This design was run with modified .lib files in place of the original ASAP7 PDK's. Gate delays, capacitances and power were changed (see the excerpt below), so these are not the results of the original ASAP7. The PDK's .lef, .gds and wire RC files are unchanged.

### src/rtl/csa_sum_pipe_if.sv
// Handshake bundle for csa_sum_pipe: operand beats in, summed results out.
// The master drives beats and accepts results; the slave is the adder.
interface csa_sum_pipe_if #(
  parameter int N       = 32,
  parameter int OPS     = 8,
  parameter int ACC_EXT = 8
);
  localparam int W = N + $clog2(OPS) + ACC_EXT;

  logic             in_valid;
  logic             in_ready;
  logic [OPS*N-1:0] in_ops;
  logic             in_cin;
  logic             in_acc;
  logic             in_last;
  logic             out_valid;
  logic             out_ready;
  logic [W-1:0]     out_sum;
  logic             out_ovf;

  modport master (
    output in_valid, in_ops, in_cin, in_acc, in_last, out_ready,
    input  in_ready, out_valid, out_sum, out_ovf
  );

  modport slave (
    input  in_valid, in_ops, in_cin, in_acc, in_last, out_ready,
    output in_ready, out_valid, out_sum, out_ovf
  );
endinterface

### src/rtl/csa_sum_pipe.sv
// Pipelined multi-operand adder. Operands are registered, reduced by cascaded
// 4:2 carry-save levels (one register per level), then resolved by a
// registered carry-propagate add that either emits the sum directly or folds
// it into a running group total. A single enable stalls the whole pipe when
// the output holds a result the consumer has not taken.
module csa_sum_pipe #(
  parameter int N       = 32,
  parameter int OPS     = 8,
  parameter int ACC_EXT = 8
) (
  input logic             clk,
  input logic             rst,
  csa_sum_pipe_if.slave   bus
);
  localparam int LOG2OPS = $clog2(OPS);
  localparam int LEVELS  = LOG2OPS - 1;
  localparam int W       = N + LOG2OPS + ACC_EXT;

  logic            en;
  logic [LEVELS:0] stgVld;
  logic [LEVELS:0] stgAcc;
  logic [LEVELS:0] stgLast;
  logic            stgCin;

  logic            outValid;
  logic [W-1:0]    outSum;
  logic            outOvf;
  logic [W-1:0]    accReg;
  logic            ovfSticky;
  logic [W-1:0]    tSum;
  logic [W:0]      accSum;

  // The only back-pressure point is an untaken result; everything moves together.
  assign en           = !(outValid && !bus.out_ready);
  assign bus.in_ready = en;

  assign bus.out_valid = outValid;
  assign bus.out_sum   = outSum;
  assign bus.out_ovf   = outOvf;

  // Tag pipeline: valid/acc/last travel alongside the data of each level.
  always_ff @(posedge clk or posedge rst) begin
    if (rst) begin
      stgVld  <= '0;
      stgAcc  <= '0;
      stgLast <= '0;
      stgCin  <= 1'b0;
    end else if (en) begin
      stgVld  <= {stgVld[LEVELS-1:0],  bus.in_valid};
      stgAcc  <= {stgAcc[LEVELS-1:0],  bus.in_acc};
      stgLast <= {stgLast[LEVELS-1:0], bus.in_last};
      stgCin  <= bus.in_cin;
    end
  end

  // Level 0 holds the raw operands; level l holds OPS>>l partial vectors,
  // ending at the sum/carry pair of level LEVELS.
  for (genvar l = 0; l <= LEVELS; l++) begin : gLvl
    localparam int CNT = OPS >> l;
    logic [W-1:0] vec [CNT];

    if (l == 0) begin : gIn
      // Capture the operand beat, zero-extended to the result width.
      always_ff @(posedge clk or posedge rst) begin
        if (rst) begin
          for (int j = 0; j < CNT; j++) vec[j] <= '0;
        end else if (en) begin
          for (int j = 0; j < CNT; j++)
            vec[j] <= {{(W-N){1'b0}}, bus.in_ops[j*N +: N]};
        end
      end
    end else begin : gRedLvl
      logic [W-1:0] red [CNT];

      // Each 4:2 reducer is two chained carry-save rows; the beat carry-in
      // rides in the free bit 0 of the very first shifted carry.
      for (genvar r = 0; r < CNT/2; r++) begin : gRed
        logic [W-1:0] a, b, c, d, t, u;
        logic         cinBit;

        if (l == 1 && r == 0) begin : gCin
          assign cinBit = stgCin;
        end else begin : gNoCin
          assign cinBit = 1'b0;
        end

        assign a = gLvl[l-1].vec[4*r];
        assign b = gLvl[l-1].vec[4*r+1];
        assign c = gLvl[l-1].vec[4*r+2];
        assign d = gLvl[l-1].vec[4*r+3];
        assign t = a ^ b ^ c;
        assign u = (((a & b) | (a & c) | (b & c)) << 1) | {{(W-1){1'b0}}, cinBit};
        assign red[2*r]   = t ^ d ^ u;
        assign red[2*r+1] = ((t & d) | (t & u) | (d & u)) << 1;
      end

      // Register this level's reduced vectors.
      always_ff @(posedge clk or posedge rst) begin
        if (rst) begin
          for (int j = 0; j < CNT; j++) vec[j] <= '0;
        end else if (en) begin
          for (int j = 0; j < CNT; j++) vec[j] <= red[j];
        end
      end
    end
  end

  assign tSum   = gLvl[LEVELS].vec[0] + gLvl[LEVELS].vec[1];
  assign accSum = {1'b0, accReg} + {1'b0, tSum};

  // Final stage: emit standalone sums, fold group beats into the total, and
  // close a group on its last beat by emitting and clearing the total.
  always_ff @(posedge clk or posedge rst) begin
    if (rst) begin
      outValid  <= 1'b0;
      outSum    <= '0;
      outOvf    <= 1'b0;
      accReg    <= '0;
      ovfSticky <= 1'b0;
    end else if (en) begin
      outValid <= 1'b0;
      if (stgVld[LEVELS]) begin
        if (!stgAcc[LEVELS]) begin
          outValid <= 1'b1;
          outSum   <= tSum;
          outOvf   <= 1'b0;
        end else if (stgLast[LEVELS]) begin
          outValid  <= 1'b1;
          outSum    <= accSum[W-1:0];
          outOvf    <= ovfSticky | accSum[W];
          accReg    <= '0;
          ovfSticky <= 1'b0;
        end else begin
          accReg    <= accSum[W-1:0];
          ovfSticky <= ovfSticky | accSum[W];
        end
      end
    end
  end
endmodule

### src/flat_wrapper.sv
// flat-port wrapper written by rule: the top's interface ports become plain ports
module csa_sum_pipe_flat 
#(
  parameter int N       = 32,
  parameter int OPS     = 8,
  parameter int ACC_EXT = 8
)
  (clk, rst, bus_in_valid, bus_in_ops, bus_in_cin, bus_in_acc, bus_in_last, bus_out_ready, bus_in_ready, bus_out_valid, bus_out_sum, bus_out_ovf);
  csa_sum_pipe_if #(.N(N), .OPS(OPS), .ACC_EXT(ACC_EXT)) bus_i ();
  input logic clk;
  input logic rst;
  input wire logic [$bits(bus_i.in_valid)-1:0] bus_in_valid;
  input wire logic [$bits(bus_i.in_ops)-1:0] bus_in_ops;
  input wire logic [$bits(bus_i.in_cin)-1:0] bus_in_cin;
  input wire logic [$bits(bus_i.in_acc)-1:0] bus_in_acc;
  input wire logic [$bits(bus_i.in_last)-1:0] bus_in_last;
  input wire logic [$bits(bus_i.out_ready)-1:0] bus_out_ready;
  output wire logic [$bits(bus_i.in_ready)-1:0] bus_in_ready;
  output wire logic [$bits(bus_i.out_valid)-1:0] bus_out_valid;
  output wire logic [$bits(bus_i.out_sum)-1:0] bus_out_sum;
  output wire logic [$bits(bus_i.out_ovf)-1:0] bus_out_ovf;
  assign bus_i.in_valid = bus_in_valid;
  assign bus_i.in_ops = bus_in_ops;
  assign bus_i.in_cin = bus_in_cin;
  assign bus_i.in_acc = bus_in_acc;
  assign bus_i.in_last = bus_in_last;
  assign bus_i.out_ready = bus_out_ready;
  assign bus_in_ready = bus_i.in_ready;
  assign bus_out_valid = bus_i.out_valid;
  assign bus_out_sum = bus_i.out_sum;
  assign bus_out_ovf = bus_i.out_ovf;
  csa_sum_pipe #(.N(N), .OPS(OPS), .ACC_EXT(ACC_EXT)) u_core (.clk(clk), .rst(rst), .bus(bus_i));
endmodule
### config.mk
export PLATFORM = asap7
export DESIGN_NAME = csa_sum_pipe_flat
export DESIGN_NICKNAME = d
export VERILOG_FILES = /design/src/rtl/csa_sum_pipe_if.sv /design/src/rtl/csa_sum_pipe.sv /design/src/flat_wrapper.sv
export SDC_FILE = /design/constraint.sdc
export NUM_CORES = 2
export LEC_CHECK = 0
export ABC_AREA = 1
export BUFFER_PORTS_ARGS = -buffer_cell BUFx2_ASAP7_75t_R
export CAP_MARGIN = 15
export CORE_ASPECT_RATIO = 1.2
export CORE_MARGIN = 1
export CORE_UTILIZATION = 60
export CORNER = WC
export CTS_CLUSTER_SIZE = 8
export DETAILED_ROUTE_END_ITERATION = 10
export GPL_TIMING_DRIVEN = 0
export PLACE_DENSITY_LB_ADDON = 0.05
export REMOVE_ABC_BUFFERS = 1
export SYNTH_ARGS = -nofsm -noshare
export SYNTH_HDL_FRONTEND = slang
export SYNTH_SLANG_ARGS = --single-unit
export WC_NLDM_LIB_FILES = /design/modified/asap7sc7p5t_AO_RVT_SS_nldm_211120.lib /design/modified/asap7sc7p5t_INVBUF_RVT_SS_nldm_220122.lib /design/modified/asap7sc7p5t_OA_RVT_SS_nldm_211120.lib /design/modified/asap7sc7p5t_SIMPLE_RVT_SS_nldm_211120.lib /design/modified/asap7sc7p5t_SEQ_RVT_SS_nldm_220123.lib
### constraint.sdc
# times in ps, capacitances in fF
create_clock -name clk -period 8180 [get_ports clk]
set_input_delay 818 -clock clk [delete_from_list [all_inputs] [get_ports clk]]
set_output_delay 818 -clock clk [all_outputs]
set_load 5 [all_outputs]
### asap7_excerpts/config.mk
# Some lines of asap7/config.mk
# The design's config.mk overrides what is set with ?=.
export DONT_USE_CELLS          = *x1p*_ASAP7* *xp*_ASAP7*
export DONT_USE_CELLS          += SDF* ICG*
export IO_PLACER_H             ?= M4
export IO_PLACER_V             ?= M5
export PLACE_DENSITY ?= 0.60
export MIN_ROUTING_LAYER       ?= M2
export MIN_CLK_ROUTING_LAYER   ?= M4
export MAX_ROUTING_LAYER       ?= M7
### asap7_excerpts/tech.lef
# Some lines of asap7/lef/asap7_tech_1x_201209.lef
LAYER M1
  TYPE ROUTING ;
  DIRECTION VERTICAL ;
  PITCH 0.036 ;
  WIDTH 0.018 ;
END M1
LAYER M2
  TYPE ROUTING ;
  DIRECTION HORIZONTAL ;
  WIDTH 0.018 ;
  PITCH 0.045 0.036 ;
END M2
LAYER M3
  TYPE ROUTING ;
  DIRECTION VERTICAL ;
  PITCH 0.036 ;
  WIDTH 0.018 ;
END M3
LAYER M4
  TYPE ROUTING ;
  DIRECTION HORIZONTAL ;
  PITCH 0.048 ;
  WIDTH 0.024 ;
END M4
LAYER M5
  TYPE ROUTING ;
  DIRECTION VERTICAL ;
  PITCH 0.048 ;
  WIDTH 0.024 ;
END M5
LAYER M6
  TYPE ROUTING ;
  DIRECTION HORIZONTAL ;
  PITCH 0.064 ;
  WIDTH 0.032 ;
END M6
LAYER M7
  TYPE ROUTING ;
  DIRECTION VERTICAL ;
  PITCH 0.064 ;
  WIDTH 0.032 ;
  TYPE ROUTING ;
  DIRECTION VERTICAL ;
END M7
# Some lines of asap7/lef/asap7sc7p5t_28_R_1x_220121a.lef
SITE asap7sc7p5t
  CLASS CORE ;
  SIZE 0.054 BY 0.270 ;
END asap7sc7p5t
### asap7_excerpts/setRC.tcl
# Some lines of asap7/setRC.tcl
# Resistance in kohm and capacitance in fF, per um of wire. Final timing uses extracted values instead.
set_layer_rc -layer M2 -resistance 4.62311E-02 -capacitance 1.84542E-01
set_layer_rc -layer M3 -resistance 3.63251E-02 -capacitance 1.53955E-01
set_layer_rc -layer M4 -resistance 2.03083E-02 -capacitance 1.89434E-01
set_layer_rc -layer M5 -resistance 1.93005E-02 -capacitance 1.71593E-01
set_layer_rc -layer M6 -resistance 1.18619E-02 -capacitance 1.76146E-01
set_layer_rc -layer M7 -resistance 1.25311E-02 -capacitance 1.47030E-01
set_wire_rc -signal -resistance 3.23151E-02 -capacitance 1.73323E-01
set_wire_rc -clock -resistance 5.13971E-02 -capacitance 1.44549E-01
### asap7_excerpts/modified/cells.lib
/* Modified .lib (not the original ASAP7 values) */
/* Excerpt of the modified library that the flow read. Cells: for some kinds of gate, the type with
   the most total area after synthesis. It also covers part of the worst setup path after synthesis.
   Delay tables are given for some arcs of that path, cut to the rows and columns near its slews and
   loads. The other tables are samples, cut to their first index points. Units and nominal
   conditions, the same in each file, are given once. Everything else is left out. */
/* /design/modified/asap7sc7p5t_AO_RVT_SS_nldm_211120.lib (modified) */
library (asap7sc7p5t_AO_RVT_SS_nldm_211120) {
  delay_model : table_lookup;
  capacitive_load_unit (1,ff);
  leakage_power_unit : "1pW";
  time_unit : "1ps";
  voltage_unit : "1V";
  nom_voltage : 0.63;
  lu_table_template (delay_template_7x7_x1) {
    variable_1 : input_net_transition;
    variable_2 : total_output_net_capacitance;
  }
  cell (AO21x1_ASAP7_75t_R) {
    area : 0.08748;
    leakage_power () {
      value : 973.298;
    }
    pin (Y) {
      direction : output;
      function : "(A1 * A2) + (B)";
      timing () {
        related_pin : "A1";
        timing_sense : positive_unate;
        timing_type : combinational;
        cell_rise (delay_template_7x7_x1) {
          index_1 ("5, 10, 20");
          index_2 ("0.72, 1.44, 2.88");
          values ( \
            "28.21, 34.2128, 45.2725", \
            "29.6536, 35.66, 46.7181", \
            "32.4456, 38.4129, 49.4746" \
          );
        }
      }
    }
    pin (A1) {
      direction : input;
      capacitance : 0.519651;
      rise_capacitance : 0.519651;
      fall_capacitance : 0.512131;
    }
    pin (A2) {
      direction : input;
      capacitance : 0.533535;
      rise_capacitance : 0.533294;
      fall_capacitance : 0.533535;
    }
    pin (B) {
      direction : input;
      capacitance : 0.534432;
      rise_capacitance : 0.530594;
      fall_capacitance : 0.534432;
    }
  }
}
/* /design/modified/asap7sc7p5t_INVBUF_RVT_SS_nldm_220122.lib (modified) */
library (asap7sc7p5t_INVBUF_RVT_SS_nldm_211120) {
  lu_table_template (delay_template_7x7_x1) {
    variable_1 : input_net_transition;
    variable_2 : total_output_net_capacitance;
  }
  cell (BUFx2_ASAP7_75t_R) {
    area : 0.0729;
    leakage_power () {
      value : 1697.31;
    }
    pin (Y) {
      direction : output;
      function : "A";
      timing () {
        related_pin : "A";
        timing_sense : positive_unate;
        timing_type : combinational;
        cell_fall (delay_template_7x7_x1) {
          index_1 ("20, 40, 80");
          index_2 ("5.76, 11.52, 23.04");
          values ( \
            "45.0521, 59.4091, 87.2529", \
            "51.9892, 66.1972, 93.9759", \
            "63.5804, 78.0154, 105.759" \
          );
        }
      }
    }
    pin (A) {
      direction : input;
      capacitance : 0.521695;
      rise_capacitance : 0.521695;
      fall_capacitance : 0.521566;
    }
  }
  cell (INVx1_ASAP7_75t_R) {
    area : 0.04374;
    leakage_power () {
      value : 622.299;
    }
    pin (Y) {
      direction : output;
      function : "!A";
      timing () {
        related_pin : "A";
        timing_sense : negative_unate;
        timing_type : combinational;
        cell_fall (delay_template_7x7_x1) {
          index_1 ("80, 160");
          index_2 ("1.44, 2.88");
          values ( \
            "43.8667, 59.8778", \
            "59.6629, 81.7257" \
          );
        }
      }
    }
    pin (A) {
      direction : input;
      capacitance : 0.625067;
      rise_capacitance : 0.625067;
      fall_capacitance : 0.624361;
    }
  }
}
/* /design/modified/asap7sc7p5t_OA_RVT_SS_nldm_211120.lib (modified) */
library (asap7sc7p5t_OA_RVT_SS_nldm_211120) {
  lu_table_template (delay_template_7x7_x1) {
    variable_1 : input_net_transition;
    variable_2 : total_output_net_capacitance;
  }
  power_lut_template (power_template_7x7_x1) {
    variable_1 : input_transition_time;
    variable_2 : total_output_net_capacitance;
  }
  cell (OA21x2_ASAP7_75t_R) {
    area : 0.10206;
    leakage_power () {
      value : 2196.2;
    }
    pin (Y) {
      direction : output;
      function : "(A1 * B) + (A2 * B)";
      timing () {
        related_pin : "A1";
        timing_sense : positive_unate;
        timing_type : combinational;
        cell_rise (delay_template_7x7_x1) {
          index_1 ("5, 10, 20");
          index_2 ("1.44, 2.88, 5.76");
          values ( \
            "26.5736, 31.6796, 40.5914", \
            "27.921, 33.034, 41.9487", \
            "30.959, 36.0476, 44.9691" \
          );
        }
      }
      internal_power () {
        related_pin : "B";
        when : "(!A1 * A2)";
        rise_power (power_template_7x7_x1) {
          index_1 ("5, 10, 20");
          index_2 ("1.44, 2.88");
          values ( \
            "0.133524, 0.13939", \
            "0.131656, 0.137315", \
            "0.128501, 0.133625" \
          );
        }
      }
    }
    pin (A1) {
      direction : input;
      capacitance : 0.405274;
      rise_capacitance : 0.401581;
      fall_capacitance : 0.405274;
    }
    pin (A2) {
      direction : input;
      capacitance : 0.42891;
      rise_capacitance : 0.42891;
      fall_capacitance : 0.428295;
    }
    pin (B) {
      direction : input;
      capacitance : 0.41997;
      rise_capacitance : 0.41997;
      fall_capacitance : 0.415182;
    }
  }
}
/* /design/modified/asap7sc7p5t_SIMPLE_RVT_SS_nldm_211120.lib (modified) */
library (asap7sc7p5t_SIMPLE_RVT_SS_nldm_211120) {
  lu_table_template (delay_template_7x7_x1) {
    variable_1 : input_net_transition;
    variable_2 : total_output_net_capacitance;
  }
  power_lut_template (power_template_7x7_x1) {
    variable_1 : input_transition_time;
    variable_2 : total_output_net_capacitance;
  }
  cell (AND2x2_ASAP7_75t_R) {
    area : 0.08748;
    leakage_power () {
      value : 2168.12;
    }
    pin (Y) {
      direction : output;
      function : "(A * B)";
      timing () {
        related_pin : "A";
        timing_sense : positive_unate;
        timing_type : combinational;
        cell_rise (delay_template_7x7_x1) {
          index_1 ("5, 10, 20");
          index_2 ("1.44, 2.88");
          values ( \
            "33.4313, 40.1346", \
            "35.116, 41.816", \
            "38.2109, 44.89" \
          );
        }
      }
    }
    pin (A) {
      direction : input;
      capacitance : 0.487771;
      rise_capacitance : 0.487771;
      fall_capacitance : 0.476498;
    }
    pin (B) {
      direction : input;
      capacitance : 0.534523;
      rise_capacitance : 0.533978;
      fall_capacitance : 0.534523;
    }
  }
  cell (FAx1_ASAP7_75t_R) {
    area : 0.20412;
    leakage_power () {
      value : 1293.33;
    }
    pin (CON) {
      direction : output;
      function : "(!A * !B) + (!A * !CI) + (!B * !CI)";
      timing () {
        related_pin : "A";
        timing_sense : negative_unate;
        timing_type : combinational;
        cell_rise (delay_template_7x7_x1) {
          index_1 ("5, 10, 20");
          index_2 ("0.72, 1.44");
          values ( \
            "39.1825, 51.7174", \
            "41.4713, 54.0446", \
            "45.5142, 58.1321" \
          );
        }
      }
    }
    pin (SN) {
      direction : output;
      function : "(A * B * !CI) + (A * !B * CI) + (!A * B * CI) + (!A * !B * !CI)";
    }
    pin (A) {
      direction : input;
      capacitance : 1.54691;
      rise_capacitance : 1.54691;
      fall_capacitance : 1.54387;
    }
    pin (B) {
      direction : input;
      capacitance : 1.69259;
      rise_capacitance : 1.69165;
      fall_capacitance : 1.69259;
    }
    pin (CI) {
      direction : input;
      capacitance : 1.28441;
      rise_capacitance : 1.28018;
      fall_capacitance : 1.28441;
    }
  }
  cell (NAND2x1_ASAP7_75t_R) {
    area : 0.08748;
    leakage_power () {
      value : 805.721;
    }
    pin (Y) {
      direction : output;
      function : "(!A) + (!B)";
      timing () {
        related_pin : "A";
        timing_sense : negative_unate;
        timing_type : combinational;
        cell_rise (delay_template_7x7_x1) {
          index_1 ("5, 10, 20");
          index_2 ("0.72, 1.44");
          values ( \
            "21.5876, 28.4327", \
            "23.9588, 30.8627", \
            "29.0607, 35.9227" \
          );
        }
      }
      internal_power () {
        related_pin : "B";
        rise_power (power_template_7x7_x1) {
          index_1 ("5, 10, 20");
          index_2 ("0.72, 1.44, 2.88");
          values ( \
            "0.159479, 0.164467, 0.168096", \
            "0.152929, 0.159175, 0.163501", \
            "0.147843, 0.151212, 0.157519" \
          );
        }
      }
    }
    pin (A) {
      direction : input;
      capacitance : 0.82316;
      rise_capacitance : 0.82316;
      fall_capacitance : 0.794254;
    }
    pin (B) {
      direction : input;
      capacitance : 0.822755;
      rise_capacitance : 0.822673;
      fall_capacitance : 0.822755;
    }
  }
  cell (NOR2x1_ASAP7_75t_R) {
    area : 0.08748;
    leakage_power () {
      value : 662.74;
    }
    pin (Y) {
      direction : output;
      function : "(!A * !B)";
      timing () {
        related_pin : "A";
        timing_sense : negative_unate;
        timing_type : combinational;
        cell_rise (delay_template_7x7_x1) {
          index_1 ("5, 10");
          index_2 ("2.88, 5.76");
          values ( \
            "43.9137, 72.8456", \
            "46.6067, 75.5776" \
          );
        }
      }
    }
    pin (A) {
      direction : input;
      capacitance : 1.13765;
      rise_capacitance : 1.10484;
      fall_capacitance : 1.13765;
    }
    pin (B) {
      direction : input;
      capacitance : 1.15634;
      rise_capacitance : 1.15634;
      fall_capacitance : 1.15426;
    }
  }
  cell (OR2x2_ASAP7_75t_R) {
    area : 0.08748;
    leakage_power () {
      value : 974.927;
    }
    pin (Y) {
      direction : output;
      function : "(A) + (B)";
      timing () {
        related_pin : "A";
        timing_sense : positive_unate;
        timing_type : combinational;
        cell_rise (delay_template_7x7_x1) {
          index_1 ("5, 10");
          index_2 ("1.44, 2.88");
          values ( \
            "41.8774, 50.3957", \
            "44.9004, 53.4106" \
          );
        }
      }
    }
    pin (A) {
      direction : input;
      capacitance : 0.397349;
      rise_capacitance : 0.3903;
      fall_capacitance : 0.397349;
    }
    pin (B) {
      direction : input;
      capacitance : 0.40893;
      rise_capacitance : 0.40893;
      fall_capacitance : 0.408085;
    }
  }
  cell (TIEHIx1_ASAP7_75t_R) {
    area : 0.04374;
    leakage_power () {
      value : 0.552975;
    }
    pin (H) {
      direction : output;
      function : "1";
    }
  }
  cell (XOR2x2_ASAP7_75t_R) {
    area : 0.16038;
    leakage_power () {
      value : 1448.27;
    }
    pin (Y) {
      direction : output;
      function : "(A * !B) + (!A * B)";
      timing () {
        related_pin : "A";
        timing_sense : positive_unate;
        timing_type : combinational;
        when : "!B";
        cell_rise (delay_template_7x7_x1) {
          index_1 ("5, 10, 20");
          index_2 ("1.44, 2.88, 5.76");
          values ( \
            "49.2428, 58.3446, 74.0269", \
            "51.4142, 60.4965, 76.1677", \
            "55.1546, 64.2366, 79.8825" \
          );
        }
      }
    }
    pin (A) {
      direction : input;
      capacitance : 0.745584;
      rise_capacitance : 0.689486;
      fall_capacitance : 0.745584;
    }
    pin (B) {
      direction : input;
      capacitance : 0.793017;
      rise_capacitance : 0.793017;
      fall_capacitance : 0.785974;
    }
  }
}
/* /design/modified/asap7sc7p5t_SEQ_RVT_SS_nldm_220123.lib (modified) */
library (asap7sc7p5t_SEQ_RVT_SS_nldm_220123) {
  lu_table_template (delay_template_7x7) {
    variable_1 : input_net_transition;
    variable_2 : total_output_net_capacitance;
  }
  power_lut_template (passive_power_template_7x1) {
    variable_1 : input_transition_time;
  }
  cell (DFFASRHQNx1_ASAP7_75t_R) {
    area : 0.37908;
    leakage_power () {
      value : 1922.11;
    }
    pin (QN) {
      direction : output;
      function : "IQN";
      timing () {
        related_pin : "CLK";
        timing_sense : non_unate;
        timing_type : rising_edge;
        cell_rise (delay_template_7x7) {
          index_1 ("5, 10");
          index_2 ("0.72, 1.44");
          values ( \
            "82.1981, 91.0607", \
            "84.2059, 93.0845" \
          );
        }
      }
    }
    pin (CLK) {
      direction : input;
      capacitance : 0.4904;
      rise_capacitance : 0.4904;
      fall_capacitance : 0.489737;
      internal_power () {
        when : "(!D * !RESETN * !SETN * !QN)";
        rise_power (passive_power_template_7x1) {
          index_1 ("5, 10");
          values ( \
            "0.137974, 0.136952" \
          );
        }
      }
    }
    pin (D) {
      direction : input;
      capacitance : 0.596426;
      rise_capacitance : 0.596426;
      fall_capacitance : 0.589513;
    }
    pin (RESETN) {
      direction : input;
      capacitance : 0.795548;
      rise_capacitance : 0.795548;
      fall_capacitance : 0.792205;
    }
    pin (SETN) {
      direction : input;
      capacitance : 1.15984;
      rise_capacitance : 1.15984;
      fall_capacitance : 1.15927;
    }
    ff (IQN,IQNN) {
      clear : "!SETN";
      clocked_on : "CLK";
      next_state : "!D";
      preset : "!RESETN";
    }
  }
}
# results with the modified .lib
* Word-level counts from Yosys, hierarchy flattened
Cells that the tools add are included.
Cells by class: add/subtract/negate cells 2, equality and inequality tests 1, divide/modulo/power cells 0, muxes and demuxes 9, $lt $le $gt $ge 0, shift operators 0, reduce and logical (&&, ||, !) cells 5, bitwise gates (word level) 45, $mul 0
Operators by type and width (count):
- OR 42 bit | 11
- AND 42 bit | 8
- XOR 43 bit | 6
- AND 32 bit | 6
- 2-to-1 mux 43 bit | 3
- XOR 32 bit | 4
- XOR 43 x 32 -> 43 bit | 2
- AND 32 x 42 -> 42 bit | 2
- AND 42 x 32 -> 42 bit | 2
- adder 43 x 43 -> 44 bit | 1
- adder 43 bit | 1
- OR 43 x 1 -> 43 bit | 1
- OR 42 x 32 -> 42 bit | 1
- 2-to-1 mux 1 bit | 6
- AND reduction 3 bit | 2
- logical NOT 1 bit | 2
- inequality test 2 bit (second input constant) | 1
- logical AND 1 bit | 1
- inverter 1 bit | 1
- OR 1 bit | 1
Storage, ports and cells: output and inout port bits 46, bits in read-only memories 0, memories kept 0, RAM bits 0, bits in latches 0, flip-flop bits (word level) 610, input port bits 263, word-level logic and storage cells 85

* Longest topological paths before layout
word-level depth 7, gate-level depth with buffers 24, mapped depth without buffers 24

* Least setup slack after synthesis
No wires, ideal clock.
path type input to output, start point input bus_out_ready, end point output bus_in_ready, slack 6296.8 ps, stages 4, required time 7362.0 ps, arrival 1065.2 ps, path buffers 2, cell sequence NOR2x1 -> INVx1 -> BUFx2 -> BUFx2
Between the ends: cells in the longest elaborated chain, start to end 3
RTL lines:
- from (decl) | RTL line flat_wrapper.sv:17 | input wire logic [$bits(bus_i.out_ready)-1:0] bus_out_ready;
- logical NOT 1 bit | RTL line csa_sum_pipe.sv:34 | assign en = !(outValid && !bus.out_ready);
- logical AND 1 bit | RTL line csa_sum_pipe.sv:34
- logical NOT 1 bit | RTL line csa_sum_pipe.sv:34
- to (decl) | RTL line flat_wrapper.sv:18 | output wire logic [$bits(bus_i.in_ready)-1:0] bus_in_ready;
No other way between the ends.

* Worst setup path in the final report
Same ends and word-level chain as after synthesis.

* Cells and area after synthesis, for the excerpt's cell types
Instances and area:
- DFFASRHQNx1 | count 551, area of all instances 208.873 um2
- NAND2x1 | count 542, area of all instances 47.414 um2
- OA21x2 | count 416, area of all instances 42.457 um2
- FAx1 | count 195, area of all instances 39.803 um2
- BUFx2 | count 515, area of all instances 37.544 um2
- INVx1 | count 524, area of all instances 22.920 um2
- AO21x1 | count 158, area of all instances 13.822 um2
- AND2x2 | count 151, area of all instances 13.209 um2
- NOR2x1 | count 111, area of all instances 9.710 um2
- XOR2x2 | count 32, area of all instances 5.132 um2
- OR2x2 | count 5, area of all instances 0.437 um2
- TIEHIx1 | count 1, area of all instances 0.044 um2
- other types (20) | count 574, area of all instances 67.447 um2
- total | count 3775, area of all instances 508.813 um2

* Slew, load and delay along the worst setup path after synthesis
No wires, ideal clock.
Launch: path type input to output, arrival at the input port 818.0 ps
Arcs:
- NOR2x1 | pins A->Y, edges fall->rise, input transition 0.0 ps, fanout 7, output load 4.28 fF, cell delay 55.2 ps, arrival at the output 873.2 ps
- INVx1 | pins A->Y, edges rise->fall, input transition 114.9 ps, fanout 5, output load 2.61 fF, cell delay 65.9 ps, arrival at the output 939.1 ps
- BUFx2 | pins A->Y, edges fall->fall, input transition 71.7 ps, fanout 10, output load 5.84 fF, cell delay 61.4 ps, arrival at the output 1000.5 ps
- BUFx2 | pins A->Y, edges fall->fall, input transition 37.0 ps, fanout 10, output load 11.33 fF, cell delay 64.7 ps, arrival at the output 1065.2 ps
End of the path: arrival 1065.2 ps, required time 7362.0 ps, slack 6296.8 ps

# results with the modified .lib
==> out/metrics.yaml <==
whs_ps: 85.3
worstHoldPathType: "flip-flop to flip-flop"
hpwl_mm: 7.21
yosys.area.top_type: "DFFASRHQNx1"
maxUsedRoutingLayer: "M5"
holdPathStages: 1
rsz0062_at_grt: "no"
path_clk_slew_ps: 14
required_ps: 7362
cts_resized: 0
ys_ff_latch: 551
clockBufferDepth: 3
cts_tree: "built"
areaGrowthSynthToFinish_pct: 12.7
firstDrtPassIters: 6
drtIter0Drc: 707
path_class: "primary input to output pin"
clock.fmax_mhz: 400
cts-buffers-inserted: 78
r2r-end: "u_core.bus.out_sum[37]"
synthTopCellsByArea: "DFFASRHQNx1, NAND2x1, OA21x2"
grt_pass1_vias: 29800
placed_area_um2: 547
grt.total_usage: 0.115
cpPeakStageDelay_ps: 79
maxCapViolations: 0
yosysWarnings: 1
seq_area_frac_synth: 0.411
cp_slowest_cell: "NOR2x2"
rrSetupSlack_ps: 7063
avgRoutedWirePerCell_um: 1.96
min-delay-start: "u_core.bus.out_sum[42]"
design.die.area_um2: 969
finalCritPeriodShare: 0.306
cts_root_buf: "BUFx8"
rows: 117
syn_area_um2: 509
synthCells: 3775
tns_ps: 0
htree_levels: 3
cp_max_fo: 30
final_nets: 4770
worstMarginPinSlew_ps: 228
final_util: 0.684
viasPerCell: 6.77
clkSinkCount: 551
nFillCells: 4523
ios: 309
drt-total-wl_mm: 9.04
wl_m2_mm: 3.30
initial_utilization: 0.607
wl_m3_mm: 4.65
r2r_start: "u_core.gLvl[2].vec[45]"
slew_viol_final: 0
path_cells: "BUFx2 -> NOR2x2 -> BUFx6f -> BUFx6f -> BUFx6f -> BUFx6f -> BUFx6f -> BUFx6f -> BUFx6f -> BUFx6f -> BUFx6f -> BUFx6f -> BUFx6f -> BUFx6f -> BUFx6f -> BUFx6f -> INVx4 -> BUFx16f -> BUFx2"
core-area_um2: 838
stdcell_area_um2: 573
finClkSkew_ps: 16.2
netlist-cell-type-count: 32
die_x_um: 28.6
drive_gt1_frac: 0.267
ant_nets: 0
dieHeight_um: 33.9
wl_m4_um: 771
r2r_cells: 20
relSlewSlack: 0.287
holdBufCountCts: 0
drc: 0
grt_max_degree: 35
multiInputGateArea_um2: 239
endpoint_kind: "output pin"
n_antenna_cell: 0
finalSetupViolCount: 0
vias: 31200
crit_arrival_ps: 1684
cts_setup_buffers: 0
io_buffer_count: 308
critPathTopFamily: "buffers and inverters"
synthArstFlopShare: 1.00
status: "completed"
start_kind: "primary input"
ys.flop_type: "DFFASRHQNx1"
clock_latency_ps: 145
hold_viol: 0
startpoint: "bus_out_ready"
post-route-min-period_ps: 2502
grt_pass1_wl_mm: 14.9
grt_remaining_overflow: 0
register_area_um2: 209
synth_top_area_frac: 0.411
worstPathBufferInverterCount: 18
avgSynthCellArea_um2: 0.135
cpMostUsedCell: "BUFx6f"
min_to: "u_core.bus.out_sum[42]"
gp_congestion: 0.588
-- worst max path at each step --
stage / endpoint / slack (ps) / depth (start not counted)
finish: bus_in_ready / 5678 / 19
global route: bus_in_ready / 5648 / 19
CTS: bus_in_ready / 5686 / 19
detailed placement: bus_in_ready / 5689 / 19
global placement: u_core.bus.out_sum[0] / -9146 / 7
floorplan: u_core.bus.out_sum[2] / -6227 / 6
-- area by class of cell --
class / count / share of cell area
multi-input cells: 2175 / 0.417
flip-flops and latches: 551 / 0.364
repair buffers: 422 / 0.0753
clock buffers: 82 / 0.0432
tie cells: 551 / 0.0420
inverters: 533 / 0.0415
well taps: 293 / 0.0149
clock inverters: 3 / 0.00193
-- through the flow --
step	cells	worst slack (ps)
after detailed placement	4525	5689
after global routing	4610	5648
after floorplan	3810	-6227
final	4610	5678
after CTS	4610	5686
after global placement	4411	-9146
-- registers in the layout, summed over array words and instances, names as in the netlist --
name,cells
u_core.ovfSticky,1
u_core.stgAcc,3
u_core.bus.out_sum,43
u_core.gLvl.vec,66
u_core.bus.out_ovf,1
u_core.stgVld,3
u_core.accReg,43
u_core.bus.out_valid,1
u_core.gLvl.gRedLvl.gRed.c,97
u_core.stgLast,3
u_core.gLvl.gRedLvl.gRed.d,96
u_core.gLvl.gRedLvl.gRed.a,97
u_core.gLvl.gRedLvl.gRed.cinBit,1
u_core.gLvl.gRedLvl.gRed.b,96
-- cell usage in the layout (no fill, tap or decap), types with 7 or more instances in the layout --
| cell type | count |
|---|---|
| INVx1 | 516 |
| OA21x2 | 416 |
| NAND2x1 | 542 |
| XOR2x2 | 32 |
| XNOR2x2 | 9 |
| AND3x1 | 87 |
| BUFx3 | 14 |
| INVx2 | 7 |
| DFFASRHQNx1 | 551 |
| NOR2x1 | 110 |
| BUFx2 | 309 |
| AOI211x1 | 14 |
| NAND2x2 | 7 |
| OAI21x1 | 278 |
| TIEHIx1 | 551 |
| AND2x2 | 151 |
| AOI21x1 | 81 |
| AO22x1 | 16 |
| BUFx8 | 9 |
| BUFx16f | 96 |
| AO21x1 | 158 |
| FAx1 | 195 |
| OAI22x1 | 48 |
| BUFx6f | 63 |
-- cell families (layout without fill, tap and decap cells) --
| logic type | Yosys count | count (layout) | synth area share |
|---|---|---|---|
| AO/OA/AOI/OAI | 1015 | 1015 | 0.217 |
| XOR/XNOR | 45 | 45 | 0.0143 |
| adder cells (fa/ha/maj) | 197 | 197 | 0.0787 |
| buffers and inverters | 1048 | 1040 | 0.120 |
| flip-flops | 551 | 551 | 0.411 |
| other | 1 | 551 | 0.0000860 |
| AND/OR/NAND/NOR | 918 | 918 | 0.160 |
-- metal layers --
| metal | up-vias | track usage |
|---|---|---|
| M1 | 11600 | - |
| M2 | 17900 | 0.272 |
| M3 | 1469 | 0.240 |
| M4 | 269 | 0.0258 |
| M5 | 0 | 0.0276 |
| M6 | 0 | 0 |
| M7 | - | 0 |
-- synthesized netlist by cell type (2+ instances only) --
cell type / count
DFFASRHQNx1: 551
NAND2x1: 542
INVx1: 524
BUFx2: 515
OA21x2: 416
OAI21x1: 278
FAx1: 195
AO21x1: 158
AND2x2: 151
NOR2x1: 111
AND3x1: 87
AOI21x1: 81
OAI22x1: 48
XOR2x2: 32
AO22x1: 16
AOI211x1: 14
XNOR2x2: 9
INVx2: 7
NAND2x2: 7
OR2x2: 5
OR3x1: 5
NAND3x1: 4
XOR2x1: 4
NOR2x2: 3
AND4x1: 2
INVx3: 2
MAJx2: 2
OA211x2: 2
-- worst register-to-register path, delay by kind of cell (launching register included) --
kind / cells / stage delay [ps]
AO/OA/AOI/OAI: 11 / 438
adder cells (fa/ha/maj): 1 / 75
buffers and inverters: 2 / 94
flip-flops: 1 / 127
AND/OR/NAND/NOR: 6 / 335
Power is not shown: default switching activity piles up to over one toggle a cycle in this logic, so the estimate is an artifact.
